`src/rtl/pipelined_rca.sv`:
```
// ---------------------------------------------------------------------------
// pipelined_rca
//
// Pipelined ripple-carry adder/subtractor built from full-adder cells.  The
// WIDTH-bit operation is cut into STAGES = WIDTH/SEG segments.  Each segment
// is a SEG-bit ripple chain followed by a register.  A valid bit travels with
// the data, and the pipeline honours the processor's stall and flush controls.
//
// Parameters
//   WIDTH      operand / result width in bits (default 32)
//   SEG        bits per pipeline segment (default 8); WIDTH % SEG must be 0
//
// Ports
//   clk        rising-edge clock
//   rst        synchronous, active-high reset
//   valid_in   operands present this cycle
//   a, b       operands (WIDTH bits)
//   sub        1: a - b (b inverted, carry-in forced to 1); 0: a + b + cin
//   cin        carry-in for add; ignored for subtract
//   stall      freeze the entire pipeline
//   flush      kill every in-flight operation, including the incoming one
//   valid_out  result valid
//   sum        result (modulo 2^WIDTH)
//   cout       carry out of the MSB; for subtract 1 means no borrow
//   ovf        signed overflow  (only with PIPELINED_RCA_FLAGS_EN, else 0)
//   zero       sum == 0         (only with PIPELINED_RCA_FLAGS_EN, else 0)
//
// Optional feature macro: PIPELINED_RCA_FLAGS_EN
//   When defined, the final stage also registers the ovf and zero flags,
//   aligned with sum.  When undefined, both outputs are tied low and no flag
//   logic exists.
//
// Latency is exactly STAGES cycles: an operation accepted at edge N appears
// on the outputs after edge N+STAGES-1.  Throughput is one operation per
// unstalled cycle.
// ---------------------------------------------------------------------------
module pipelined_rca #(
    parameter int WIDTH = 32,
    parameter int SEG   = 8
) (
    input  logic             clk,
    input  logic             rst,
    input  logic             valid_in,
    input  logic [WIDTH-1:0] a,
    input  logic [WIDTH-1:0] b,
    input  logic             sub,
    input  logic             cin,
    input  logic             stall,
    input  logic             flush,
    output logic             valid_out,
    output logic [WIDTH-1:0] sum,
    output logic             cout,
    output logic             ovf,
    output logic             zero
);

    localparam int STAGES = WIDTH / SEG;

    // A partial last segment would silently drop or misalign bits, so refuse
    // to elaborate rather than build a wrong adder.
    if ((SEG < 1) || (WIDTH % SEG != 0)) begin : g_bad_seg
        $error("pipelined_rca: WIDTH (%0d) must be a non-zero multiple of SEG (%0d)",
               WIDTH, SEG);
    end

    // Subtract is a + ~b + 1, so inversion and carry-in forcing happen once,
    // before the first segment; later segments only ever see the effective B.
    logic [WIDTH-1:0] b_eff;
    logic             carry_in0;

    assign b_eff     = sub ? ~b : b;
    assign carry_in0 = sub | cin;

    // One full-adder cell: returns {carry_out, sum_bit}.
    function automatic logic [1:0] full_add(input logic x, input logic y, input logic ci);
        logic s;
        logic co;
        s  = x ^ y ^ ci;
        co = (x & y) | (x & ci) | (y & ci);
        return {co, s};
    endfunction

    for (genvar k = 0; k < STAGES; k++) begin : g_stage
        // Number of operand bits that still have to be added by later stages.
        localparam int REM = WIDTH - (k + 1) * SEG;

        logic [SEG-1:0]         seg_a;
        logic [SEG-1:0]         seg_b;
        logic                   seg_cin;
        logic                   in_valid;
        logic [SEG-1:0]         seg_sum;
        logic                   seg_cout;
        logic [(k+1)*SEG-1:0]   sum_next;

        logic [(k+1)*SEG-1:0]   sum_q;
        logic                   carry_q;
        logic                   valid_q;

        // Operand segment, carry and valid come from the ports for the first
        // stage and from the previous stage's registers for every later one.
        // The skew registers are kept shifted so the next segment to add is
        // always in their low SEG bits.  The finished lower sum bits travel in
        // sum_q (the deskew path) and grow by one segment per stage.
        if (k == 0) begin : g_in
            assign seg_a    = a[SEG-1:0];
            assign seg_b    = b_eff[SEG-1:0];
            assign seg_cin  = carry_in0;
            assign in_valid = valid_in;
            assign sum_next = seg_sum;
        end else begin : g_in
            assign seg_a    = g_stage[k-1].g_skew.a_q[SEG-1:0];
            assign seg_b    = g_stage[k-1].g_skew.b_q[SEG-1:0];
            assign seg_cin  = g_stage[k-1].carry_q;
            assign in_valid = g_stage[k-1].valid_q;
            assign sum_next = {seg_sum, g_stage[k-1].sum_q};
        end

        // The segment's ripple chain: SEG full-adder cells in series.
        always_comb begin
            logic c;
            c       = seg_cin;
            seg_sum = '0;
            for (int i = 0; i < SEG; i++) begin
                {c, seg_sum[i]} = full_add(seg_a[i], seg_b[i], c);
            end
            seg_cout = c;
        end

        // Stage register.  Stall freezes everything; flush only has to kill the
        // valid bit because data in an invalid slot is never looked at.  Flush
        // is applied last so it wins over stall and over a new valid_in.
        always_ff @(posedge clk) begin
            if (rst) begin
                sum_q   <= '0;
                carry_q <= 1'b0;
                valid_q <= 1'b0;
            end else begin
                if (!stall) begin
                    sum_q   <= sum_next;
                    carry_q <= seg_cout;
                    valid_q <= in_valid;
                end
                if (flush) begin
                    valid_q <= 1'b0;
                end
            end
        end

        // Skew registers carrying the not-yet-added operand bits forward.
        // The last stage has nothing left to forward, so it has none.
        if (k < STAGES - 1) begin : g_skew
            logic [REM-1:0] a_q;
            logic [REM-1:0] b_q;
            logic [REM-1:0] a_next;
            logic [REM-1:0] b_next;

            if (k == 0) begin : g_src
                assign a_next = a[WIDTH-1:SEG];
                assign b_next = b_eff[WIDTH-1:SEG];
            end else begin : g_src
                assign a_next = g_stage[k-1].g_skew.a_q[REM+SEG-1:SEG];
                assign b_next = g_stage[k-1].g_skew.b_q[REM+SEG-1:SEG];
            end

            // Skew registers follow the same hold/clear rules as the stage.
            always_ff @(posedge clk) begin
                if (rst) begin
                    a_q <= '0;
                    b_q <= '0;
                end else if (!stall) begin
                    a_q <= a_next;
                    b_q <= b_next;
                end
            end
        end

`ifdef PIPELINED_RCA_FLAGS_EN
        // Flags live in the final stage so they line up with sum without any
        // extra latency.  In the top segment, bit SEG-1 is the operand MSB.
        if (k == STAGES - 1) begin : g_flags
            logic ovf_q;
            logic zero_q;
            logic ovf_next;

            assign ovf_next = (seg_a[SEG-1] == seg_b[SEG-1]) &
                              (seg_sum[SEG-1] != seg_a[SEG-1]);

            // Flag registers hold under stall just like the sum they describe.
            always_ff @(posedge clk) begin
                if (rst) begin
                    ovf_q  <= 1'b0;
                    zero_q <= 1'b0;
                end else if (!stall) begin
                    ovf_q  <= ovf_next;
                    zero_q <= ~|sum_next;
                end
            end
        end
`endif
    end

    assign valid_out = g_stage[STAGES-1].valid_q;
    assign sum       = g_stage[STAGES-1].sum_q;
    assign cout      = g_stage[STAGES-1].carry_q;

`ifdef PIPELINED_RCA_FLAGS_EN
    assign ovf  = g_stage[STAGES-1].g_flags.ovf_q;
    assign zero = g_stage[STAGES-1].g_flags.zero_q;
`else
    assign ovf  = 1'b0;
    assign zero = 1'b0;
`endif

endmodule

```
`config.mk`:
```
export PLATFORM = ihp-sg13g2
export DESIGN_NAME = pipelined_rca
export DESIGN_NICKNAME = d
export VERILOG_FILES = /design/src/rtl/pipelined_rca.sv
export SDC_FILE = /design/constraint.sdc
export NUM_CORES = 1
export LEC_CHECK = 0
export ABC_CLOCK_PERIOD_IN_PS = 2490
export BUFFER_PORTS_ARGS = -buffer_cell sg13g2_buf_2
export CORE_MARGIN = 18
export CORE_UTILIZATION = 60
export CTS_CLUSTER_DIAMETER = 120
export CTS_CLUSTER_SIZE = 5
export DETAILED_ROUTE_END_ITERATION = 16
export PLACE_DENSITY = 0.81
export SYNTH_ARGS = -nofsm -noshare
export SYNTH_HDL_FRONTEND = slang
export SYNTH_SLANG_ARGS = --single-unit
```
`constraint.sdc`:
```
create_clock -name clk -period 2.49 [get_ports clk]
set_input_delay 0.1245 -clock clk [delete_from_list [all_inputs] [get_ports clk]]
set_output_delay 0.1245 -clock clk [all_outputs]
set_load 0.02 [all_outputs]
```
* Word level (Yosys, flattened, before mapping)
Cells that the tools add are included.
** Operators by class
- Multiplexer cells :: 1
- Bitwise operators :: 226
- Reduce and logical (&&, ||, !) cells :: 1
** Operators by type and width (number)
- AND 1 bit :: 96
- OR 1 bit :: 65
- bitwise XOR 1 bit :: 64
- 2-to-1 mux 32 bit :: 1
- inverter 32 bit :: 1
- OR reduction 2 bit :: 1
** Word-level totals
- Register bits after elaboration :: 184
- Bits of input ports :: 71
- Output and inout port bits :: 36
- Word-level logic and storage cells :: 246

* Logic depth before layout (Yosys ltp)
Gate-level depths: netlist of the first run.
- Depth in word-level cells :: 26
- Gate-level depth with buffers :: 10
- Mapped depth without buffers :: 8

* Least setup slack after synthesis of the first run
Ideal clock, no wire load.
- Path kind :: in2reg
- From :: input port b[0]
- To :: register g_stage[0].sum_q[7]
- Setup time :: 0.127 ns
- Arrival time :: 1.269 ns
- Data required time :: 2.363 ns
- Setup slack :: 1.095 ns
- Cell stages on the path :: 10
- Path buffers :: 2
- Path through :: buf_8 a221oi_1 a21o_1 a221oi_1 buf_4 a221oi_1 a22oi_1 nor3_2 mux2_1 o21ai_1
** Between the ends
- Word-level cells in the longest chain between the ends :: 24
- Elaborated cells between the ends (all ways) :: 31
- Classes of those cells :: 1 x mux; 30 x bitwise
** RTL lines
- start, declared :: RTL line 45 : input logic [WIDTH-1:0] b,
- inverter 32 bit :: RTL line 71 : assign b_eff = sub ? ~b : b;
- 2-to-1 mux 32 bit * :: RTL line 71
- AND 1 bit :: RTL line 79 : co = (x & y) | (x & ci) | (y & ci);
- OR 1 bit :: RTL line 79
- OR 1 bit * :: RTL line 79
- AND 1 bit :: RTL line 79
- OR 1 bit :: RTL line 79
- OR 1 bit * :: RTL line 79
- [... 8 more ...]
- OR 1 bit * :: RTL line 79
- AND 1 bit :: RTL line 79
- OR 1 bit :: RTL line 79
- OR 1 bit * :: RTL line 79
- AND 1 bit :: RTL line 79
- OR 1 bit :: RTL line 79
- OR 1 bit * :: RTL line 79
- bitwise XOR 1 bit * :: RTL line 78 : s = x ^ y ^ ci;
- end signal, assigned :: RTL line 139 : sum_q <= sum_next;
- end, declared :: RTL line 95 : logic [(k+1)*SEG-1:0] sum_q;
Every way passes the cells marked *; elsewhere a longest branch is shown, timed or not.
A chain may end at the register's enable or synchronous reset.

* Worst setup path after layout of the first run
- From :: register g_stage[1].g_skew.b_q[0]
- To :: register g_stage[2].sum_q[23]
** Between the ends
- Word-level cells in the longest chain between the ends :: 22
- Elaborated cells between the ends (all ways) :: 29
- Classes of those cells :: 29 x bitwise
** RTL lines
- start, declared :: RTL line 153 : logic [REM-1:0] b_q;
- start signal, assigned :: RTL line 172 : b_q <= b_next;
- AND 1 bit :: RTL line 79
- OR 1 bit :: RTL line 79
- OR 1 bit * :: RTL line 79
- AND 1 bit :: RTL line 79
- OR 1 bit :: RTL line 79
- OR 1 bit * :: RTL line 79
- AND 1 bit :: RTL line 79
- OR 1 bit :: RTL line 79
- [... 6 more ...]
- OR 1 bit * :: RTL line 79
- AND 1 bit :: RTL line 79
- OR 1 bit :: RTL line 79
- OR 1 bit * :: RTL line 79
- AND 1 bit :: RTL line 79
- OR 1 bit :: RTL line 79
- OR 1 bit * :: RTL line 79
- bitwise XOR 1 bit * :: RTL line 78
- end signal, assigned :: RTL line 139
- end, declared :: RTL line 95
Marked as above.

==> results_dict.tcl, run 1 <==
set metrics [dict create \
    status "finished, violations left" \
    violations "max-fanout violations" \
    power.share.clock_pct 37.7 \
    cpMostUsedCell "o21ai_1" \
    diodes 0 \
    die_y_um 206 \
    yosys.cell_count.top_type "nand2_1" \
    path_cells "o21ai_1, a21o_1, o21ai_1, nand4_1, nand4_1, o21ai_1, mux2_1, nor4_1" \
    grt_pass1_vias 8473 \
    p_int_mw 6.28 \
    vias 8198 \
    layout-drive-gt1-share_pct 10.6 \
    finalCritPeriodShare_pct 61.5 \
    pre_cts_slack_ps 716 \
    pin_count 107 \
    finalHoldViolCount 0 \
    rsz0062_at_grt "false" \
    cts.path.max_buffers 3 \
    p_switching_mw 1.26 \
    nets 1566 \
    critPathTopFamily "compound AO/OA/AOI/OAI gates" \
    drc_errors 0 \
    yosysWarnings 1 \
    grt_pass1_wl_mm 51.9 \
    fp.dieW_um 206 \
    synth_cell_types 34 \
    cp-start-kind "flip-flop" \
    synth.top_cell.area_share_pct 52.0 \
    cts_tree "built" \
    postCtsSetupBuffers 0 \
    r2r_cells 8 \
    ys_seq_elements 184 \
    maxCapViolations 0 \
    hpwlAfterDp_mm 23.1 \
    cts_hold_buf 49 \
    worst_pin_slew_ps 563 \
    min_path_cells 4 \
    dr.pass1.iters 5 \
    dp.cells 1395 \
    rr_startpoint "g_stage[1].g_skew.b_q[0]" \
    power_frac_comb_pct 6.6 \
    die-area_mm2 0.0424 \
    synthTopCellsByCount "nand2_1 (352), a21oi_1 (191), dfrbpq_1 (184)" \
    placed_area_mm2 0.0194 \
    p_leak_nw 543 \
    grt_max_degree 17 \
    final.setup.worst_slack_ps 959 \
    synth_top_cell_by_area "dfrbpq_1" \
    slew_violations 0 \
    wire_per_inst_um 21.3 \
    clock_sinks 184 \
    layout.cell_area.non_filler_mm2 0.0218 \
    crit_type "flip-flop to flip-flop" \
    netSwitchingFraction_pct 16.7 \
    fin_hold_ws_ps 28.9 \
    cts_buffers 49 \
    drv_fanout 1 \
    htree_levels 5 \
    finalClockSkew_ps 7.74 \
    cp-end-kind "flip-flop" \
    hp-start "b[10]" \
    worst-path-buf-inv 0 \
    port_buffers 104 \
    r2r_setup_slack_ps 960 \
    grt.overflow.total 0 \
    grt_antenna_before_repair 0 \
    core_area_mm2 0.0282 \
    vias_per_cell 5.46 \
    placementRows 44 \
    cp_max_fo 5 \
    max_freq_mhz 653 \
    cp_slowest_stage_delay_ps 210 \
    synth_area_mm2 0.0173 \
    cp.required_ps 2710 \
    syn_inst 1109 \
    layout_min_cycle_time_ps 1530 \
    arrival_ps 1750 \
    area_delta_synth_final_pct 25.6 \
    gp_congestion 0.522 \
    final.fill_count 1172 \
    drt_iter0_drc 355 \
    root_buffer "buf_8" \
    timing.slew.headroom_pct 77.6 \
    antenna_left 0 \
    clock_latency_ps 370 \
    ys_seq_area_share_pct 52.0 \
    hp-class "primary input to flip-flop" \
    gr-usage-all-layers_pct 10.2 \
    finalSetupViolCount 0 \
    path_clk_slew_ps 30 \
    r2r-end "g_stage[2].sum_q[23]" \
    worstHoldEndpoint "g_stage[0].g_skew.b_q[2]" \
    cts_resized 0 \
    wirelength_mm 32.0 \
    initial_core_util_pct 61.5 \
    max-vdd-ir-drop_v 0.00663 \
    nWellTaps 0 \
    syn-mean-instance-area_um2 15.6 \
    seq_power_share_pct 55.8 \
    cp_slowest_cell "dfrbpq_1" \
    synth-main-ff-cell "dfrbpq_1" \
    instances_no_fill 1501 \
    synth_area_leaders "dfrbpq_1 (52%), nand2_1 (15%), a21oi_1 (10%)" \
    tns_ps 0 \
    power_density_mw_per_mm2 346 \
]
-- layout by cell type (no fill, tap or decap), types with 2 or more instances in the layout --
master / n
a21o_1: 11
a21oi_1: 191
a221oi_1: 10
a22oi_1: 8
and2_1: 16
and3_1: 5
buf_1: 93
buf_16: 16
buf_2: 104
buf_8: 33
dfrbpq_1: 184
dlygate4sd3_1: 49
inv_1: 19
mux2_1: 2
nand2_1: 352
nand2b_1: 8
nand3_1: 20
nand4_1: 9
nor2_1: 35
nor2b_1: 9
nor3_1: 10
nor4_1: 2
o21ai_1: 34
or2_1: 4
or3_1: 2
tiehi: 184
tielo: 2
xnor2_1: 51
xor2_1: 32
-- cell type report --
type	instances	area, um2	area share (%)
Inverter	13	105	0.483
Multi-Input combinational cell	815	7330	33.7
Clock inverter	8	43.5	0.200
Tie cell	186	1350	6.20
Sequential cell	184	9010	41.4
Clock buffer	49	1500	6.91
Timing Repair Buffer	246	2420	11.1
-- sequential cells by signal, indices dropped and copies added (netlist names) --
register,count
g_stage.g_skew.a_q,48
valid_out,1
g_stage.g_skew.b_q,48
g_stage.sum_q,48
g_stage.valid_q,3
g_stage.carry_q,3
sum,32
cout,1
-- power groups by stage --
| stage | Sequential (mW) | Combinational, mW | Clock, mW |
|---|---|---|---|
| final | 4.20 | 0.494 | 2.84 |
| after detailed placement | 4.24 | 0.432 | 0 |
| after floorplan | 4.21 | 0.330 | 0 |
| after global routing | 4.21 | 0.553 | 3.00 |
| after CTS | 4.20 | 0.483 | 2.86 |
| after global placement | 4.23 | 0.418 | 0 |
-- per-stage QoR --
step / util (%) / power, mW
after floorplan: - / 4.54
after global placement: 68.9 / 4.65
after CTS: 77.2 / 7.55
after detailed placement: 68.9 / 4.67
after global routing: 77.2 / 7.76
final: 77.2 / 7.54
-- routing by layer --
metal / global-route usage [%] / wire, um
Metal5: 0 / 3
Metal2: 25.7 / 16900
Metal3: 16.3 / 14300
Metal4: 0 / 775
-- worst reg2reg max path, stage by stage (launching register included) --
cell and delay [ps]:
dfrbpq_1 210, o21ai_1 160, a21o_1 160, o21ai_1 130
nand4_1 90, nand4_1 200, o21ai_1 120, mux2_1 190
nor4_1 140
-- logic make-up (layout without fill, tap and decap cells) --
logic type             count (synthesis)  count (layout)  share of synthesized area [%]
AND/OR/NAND/NOR                      475             475                           21.1
AO/OA/AOI/OAI                        255             255                           14.0
flip-flops                           184             184                           52.0
buffers and inverters                108             316                           5.58
XOR/XNOR                              83              83                           6.95
other                                  2             186                         0.0838
multiplexers                           2               2                          0.209
-- worst max path at each step --
stage / start / endpoint / slack (ps) / depth (start not counted)
2_1_floorplan: b[0] / g_stage[0].sum_q[7] / 1090 / 10
3_3_place_gp: sub / g_stage[0].carry_q / 770 / 9
3_5_place_dp: sub / g_stage[0].carry_q / 720 / 9
4_1_cts: g_stage[1].g_skew.b_q[0] / g_stage[2].sum_q[23] / 960 / 8
5_1_grt: g_stage[1].g_skew.b_q[0] / g_stage[2].sum_q[23] / 830 / 8
6_report: g_stage[1].g_skew.b_q[0] / g_stage[2].sum_q[23] / 960 / 8
Power figures use the tool's default switching activity.
==> run 2: changes to the inputs <==
==> config.mk (replaced) <==
export PLATFORM = ihp-sg13g2
export DESIGN_NAME = pipelined_rca
export DESIGN_NICKNAME = d
export VERILOG_FILES = /design/src/rtl/pipelined_rca.sv
export SDC_FILE = /design/constraint.sdc
export NUM_CORES = 1
export LEC_CHECK = 0
export ABC_CLOCK_PERIOD_IN_PS = 1600
export BUFFER_PORTS_ARGS = -buffer_cell sg13g2_buf_2
export CORE_MARGIN = 18
export CORE_UTILIZATION = 59
export CTS_CLUSTER_DIAMETER = 120
export CTS_CLUSTER_SIZE = 5
export DETAILED_ROUTE_END_ITERATION = 16
export PLACE_DENSITY = 0.79
export SYNTH_ARGS = -nofsm -noshare
export SYNTH_HDL_FRONTEND = slang
export SYNTH_SLANG_ARGS = --single-unit
==> constraint.sdc (replaced) <==
create_clock -name clk -period 1.6 [get_ports clk]
set_input_delay 0.08 -clock clk [delete_from_list [all_inputs] [get_ports clk]]
set_output_delay 0.08 -clock clk [all_outputs]
set_load 0.02 [all_outputs]
==> run 2 against run 1 <==
  * The flow still finishes with violations (max-fanout violations)
  * Combinational power increased by 57%
  * Sequential power grew 56%
  * Core utilization is 2.0 points lower
  * Global-route usage decreased by 0.39 points
  * Worst hold slack worse by 15 ps
  * First-iteration DRC count fell by 9.0%
  * Non-clock buffer count up 12
  * Largest cell class unchanged
  * Highest routed layer unchanged
==> results_dict.tcl, run 2 (synthesized netlist as in run 1, its figures left out) <==
set metrics [dict create \
    cts_tree "built" \
    hp-start "a[7]" \
    timing.slew.headroom_pct 90.1 \
    tns_ps 0 \
    diodes 0 \
    hp-class "primary input to flip-flop" \
    finalHoldViolCount 0 \
    cpMostUsedCell "o21ai_1" \
    gp_congestion 0.530 \
    critPathTopFamily "compound AO/OA/AOI/OAI gates" \
    wirelength_mm 31.3 \
    final_core_util_pct 75.3 \
    clock_latency_ps 380 \
    grt_max_degree 17 \
    cp-start-kind "flip-flop" \
    die-area_mm2 0.0430 \
    final_cell_mix "nand2_1 (352), a21oi_1 (191), dfrbpq_1 (184), tiehi (184), buf_2 (109)" \
    vias_per_cell 5.30 \
    finalClockSkew_ps 21.5 \
    worst_pin_slew_ps 249 \
    maxCapViolations 0 \
    cts.path.max_buffers 3 \
    cts_resized 0 \
    arrival_ps 1670 \
    path_cells "o21ai_1, a21o_1, o21ai_1, nand4_1, nand3_1, xnor2_1, o21ai_1, and2_1" \
    p_leak_nw 588 \
    placementRows 45 \
    max_freq_mhz 700 \
    core_area_mm2 0.0291 \
    max-vdd-ir-drop_v 0.0236 \
    finalSetupViolCount 0 \
    grt_antenna_before_repair 0 \
    gr-usage-all-layers_pct 9.85 \
    cp_slowest_stage_delay_ps 200 \
    port_buffers 104 \
    cp_max_fo 5 \
    path_clk_slew_ps 30 \
    worst-path-buf-inv 0 \
    reg_top3 "g_stage.g_skew.a_q: 48 flops, g_stage.g_skew.b_q: 48 flops, g_stage.sum_q: 48 flops" \
    cp.required_ps 1840 \
    dr.pass1.iters 5 \
    pin_count 107 \
    slew_violations 0 \
    layout_min_cycle_time_ps 1430 \
    drv_fanout 1 \
    final_common_cell "nand2_1" \
    crit_type "flip-flop to flip-flop" \
    cp_slowest_cell "dfrbpq_1" \
    cp-end-kind "flip-flop" \
    clock_sinks 184 \
    cts_buffers 49 \
    violations "max-fanout violations" \
    crit_start "g_stage[2].g_skew.b_q[0]" \
    finalCritPeriodShare_pct 89.2 \
    rsz0062_at_grt "false" \
    wire_per_inst_um 20.7 \
    die_y_um 207 \
    drc_errors 0 \
    grt.overflow.total 0 \
    htree_levels 5 \
    rr_startpoint "g_stage[2].g_skew.b_q[0]" \
    power_density_mw_per_mm2 535 \
    nWellTaps 0 \
    hpwlAfterDp_mm 23.2 \
    initial_core_util_pct 59.6 \
    nets 1578 \
    grt_pass1_wl_mm 50.6 \
    area_delta_synth_final_pct 26.3 \
    fp.dieW_um 207 \
    root_buffer "buf_8" \
    antenna_left 0 \
    layout-drive-gt1-share_pct 10.9 \
    grt_pass1_vias 8364 \
    vias 8023 \
    drt_iter0_drc 323 \
    status "finished, violations left" \
]
[run 2: what timing repair did]
action | 4_1_cts | 5_1_grt
endpoints found under the hold margin | 52 | 0
setup buffers | 0 | 1
hold buffers | 50 | 0
setup endpoints to repair | 0 | 1
[run 2: power by group]
part	switching, mW	internal (mW)	total [mW]
combinational	0.431	0.343	0.774
clock	1.41	2.98	4.40
sequential	0.0879	6.46	6.54
total	1.93	9.78	11.7
[run 2: final timing paths]
| path | to | slack, ps | cells after the start |
|---|---|---|---|
| max | sum[31] | 170 | 8 |
| min | g_stage[0].carry_q | 10 | 4 |
| max reg2reg | sum[31] | 170 | 8 |
| min reg2reg | g_stage[2].sum_q[14] | 280 | 2 |
[run 2: worst reg2reg max path: stages (launching register included)]
cell and delay (ps):
dfrbpq_1 200, o21ai_1 170, a21o_1 170, o21ai_1 140, nand4_1 90, nand3_1 190, xnor2_1 150, o21ai_1 100
and2_1 100
[run 2: stage by stage]
stage	setup WS, ps	total power, mW	instance area, um2	hold slack [ps]	cells
2_1_floorplan	249	7.07	18700	138	1293
3_3_place_gp	182	7.25	19500	228	1404
3_5_place_dp	133	7.28	19500	228	1405
4_1_cts	192	11.7	21900	0.812	1512
5_1_grt	18.3	12.1	21900	17.9	1513
6_report	172	11.7	21900	14.2	1513
[run 2: area by class of cell]
cell class,count,area (um2)
Clock inverter,8,43.5
Inverter,13,105
Timing Repair Buffer,258,2530
Tie cell,186,1350
Sequential cell,184,9010
Clock buffer,49,1500
Fill cell,1251,7190
Multi-Input combinational cell,815,7330
[run 2: routing by layer]
metal	global-route usage (%)	routed length (um)
Metal4	0.145	518
Metal5	0	41
Metal3	15.7	14000
Metal2	24.6	16800
==> run 3: changes to the inputs <==
==> config.mk (replaced) <==
export PLATFORM = ihp-sg13g2
export DESIGN_NAME = pipelined_rca
export DESIGN_NICKNAME = d
export VERILOG_FILES = /design/src/rtl/pipelined_rca.sv
export SDC_FILE = /design/constraint.sdc
export NUM_CORES = 1
export LEC_CHECK = 0
export ABC_CLOCK_PERIOD_IN_PS = 1800
export BUFFER_PORTS_ARGS = -buffer_cell sg13g2_buf_2
export CORE_MARGIN = 18
export CORE_UTILIZATION = 60
export CTS_CLUSTER_DIAMETER = 120
export CTS_CLUSTER_SIZE = 5
export DETAILED_ROUTE_END_ITERATION = 16
export PLACE_DENSITY = 0.81
export RECOVER_POWER = 100
export SYNTH_ARGS = -nofsm -noshare
export SYNTH_HDL_FRONTEND = slang
export SYNTH_SLANG_ARGS = --single-unit
==> constraint.sdc (replaced) <==
create_clock -name clk -period 1.8 [get_ports clk]
set_input_delay 0.09 -clock clk [delete_from_list [all_inputs] [get_ports clk]]
set_output_delay 0.09 -clock clk [all_outputs]
set_load 0.02 [all_outputs]
==> run 3 against run 2 <==
  * The flow still finishes with violations (max-fanout violations)
  * Core utilization is 2.0 points higher
  * Critical path depth is 1 higher
  * Register-to-register slack better by 90 ps
  * Worst hold slack better by 15 ps
  * Final cell count is 0.33% lower
  * Global-route usage is 0.54 points higher
  * Design area is 0.45% lower
  * Via count is 2.3% higher
  * Critical path type is now primary input to flip-flop
  * Critical endpoint is now g_stage[0].g_skew.b_q[3]
  * Largest cell class unchanged
==> results_dict.tcl, run 3 (synthesized netlist as in run 1, its figures left out) <==
set metrics [dict create \
    status "finished, violations left" \
    violations "max-fanout violations" \
    port_buffers 104 \
    placed_area_mm2 0.0195 \
    core_area_mm2 0.0282 \
    pin_count 107 \
    max-vdd-ir-drop_v 0.00993 \
    cpMostUsedCell "buf_1" \
    final_cell_mix "nand2_1 (352), a21oi_1 (191), dfrbpq_1 (184), tiehi (184), buf_1 (132)" \
    layout.area.seq_mm2 0.00901 \
    drc_errors 0 \
    arrival_ps 1920 \
    finalClockSkew_ps 18.2 \
    cp_max_fo 8 \
    maxCapViolations 0 \
    nets 1573 \
    diodes 0 \
    final_common_cell "nand2_1" \
    total_power_mw 10.4 \
    cts_hold_buf 52 \
    antenna_left 0 \
    power_density_mw_per_mm2 479 \
    path_cells "dlygate4sd3_1, buf_2, inv_1, buf_1, buf_1, buf_1, nand2_1, a21oi_1, dlygate4sd3_1" \
    timing.slew.headroom_pct 88.4 \
    cts_buffers 49 \
    cts.path.max_buffers 3 \
    wirelength_mm 32.3 \
    grt_antenna_before_repair 0 \
    cp-end-kind "flip-flop" \
    htree_levels 5 \
    drt_iter0_drc 362 \
    root_buffer "buf_8" \
    gp_congestion 0.514 \
    rsz0062_at_grt "false" \
    vias_per_cell 5.44 \
    final.fill_count 1211 \
    cp.required_ps 2050 \
    placementRows 44 \
    postCtsSetupBuffers 0 \
    crit_type "primary input to flip-flop" \
    hpwlAfterDp_mm 23.2 \
    die_y_um 206 \
    reg_top3 "g_stage.g_skew.a_q: 48 flops, g_stage.g_skew.b_q: 48 flops, g_stage.sum_q: 48 flops" \
    layout_min_cycle_time_ps 1670 \
    cp_slowest_stage_delay_ps 380 \
    dr.pass1.iters 4 \
    multi_input_area_mm2 0.00733 \
    worst_pin_slew_ps 292 \
    nWellTaps 0 \
    vias 8208 \
    r2r-end "g_stage[2].sum_q[23]" \
    cts_tree "built" \
    clock_sinks 184 \
    clock_latency_ps 380 \
    drv_fanout 1 \
    grt_pass1_wl_mm 52.3 \
    r2r_cells 8 \
    layout-drive-gt1-share_pct 8.22 \
    cts_resized 0 \
    cp_slowest_cell "dlygate4sd3_1" \
    grt.overflow.total 0 \
    area_delta_synth_final_pct 25.7 \
    hp-start "a[7]" \
    tns_ps 0 \
    hp-class "primary input to flip-flop" \
    fin_hold_ws_ps 29.4 \
    initial_core_util_pct 61.5 \
    worstHoldEndpoint "g_stage[0].carry_q" \
    rr_startpoint "g_stage[1].g_skew.b_q[0]" \
    max_freq_mhz 597 \
    die-area_mm2 0.0424 \
    min_path_cells 4 \
    fp.dieW_um 206 \
    grt_pass1_vias 8541 \
    r2r_setup_slack_ps 260 \
    gr-usage-all-layers_pct 10.4 \
    wire_per_inst_um 21.4 \
    cp-start-kind "primary input" \
    layout.cell_area.non_filler_mm2 0.0218 \
    finalSetupViolCount 0 \
    finalCritPeriodShare_pct 93.0 \
    grt_max_degree 17 \
    path_clk_slew_ps 30 \
    finalHoldViolCount 0 \
    slew_violations 0 \
    p_leak_nw 531 \
]
-- run 3: cell type report --
class	instances	area share, %
Clock inverter	8	0.200
Sequential cell	184	41.4
Timing Repair Buffer	253	11.2
Clock buffer	49	6.91
Multi-Input combinational cell	815	33.7
Inverter	13	0.483
Tie cell	186	6.20
-- run 3: worst max path at each step --
stage,startpoint,endpoint,slack [ps],depth (start not counted)
floorplan,b[0],g_stage[0].sum_q[7],440,10
global placement,sub,g_stage[0].sum_q[7],300,9
detailed placement,sub,g_stage[0].sum_q[7],210,9
CTS,stall,g_stage[0].g_skew.b_q[3],170,9
global route,stall,g_stage[0].g_skew.b_q[3],20,9
finish,stall,g_stage[0].g_skew.b_q[3],130,9
-- run 3: per-layer routing --
metal   vias to the layer above  global-route usage (%)  routed length, um
Metal1                     4381                       -                  -
Metal5                        -                       0                  8
Metal2                     3687                    26.4              17200
Metal4                        2                  0.0946                896
Metal3                      138                    16.2              14200
-- run 3: stage by stage --
step	instances	setup WS (ps)	util (%)
CTS	1508	171	77.5
detailed placement	1399	213	69.0
global route	1508	21.7	77.3
finish	1508	126	77.3
global placement	1399	296	69.0
floorplan	1293	439	-
-- run 3: critical path, delay by kind of cell --
| family | cells | cell delay [ps] |
|---|---|---|
| AND/OR/NAND/NOR | 1 | 80 |
| AO/OA/AOI/OAI | 1 | 80 |
| buffers and inverters | 7 | 1670 |
-- run 3: power by group --
part	total [mW]	switching [mW]	internal, mW
Combinational	0.689	0.388	0.301
Sequential	5.82	0.0775	5.74
Clock	3.94	1.29	2.65
Total	10.4	1.75	8.69
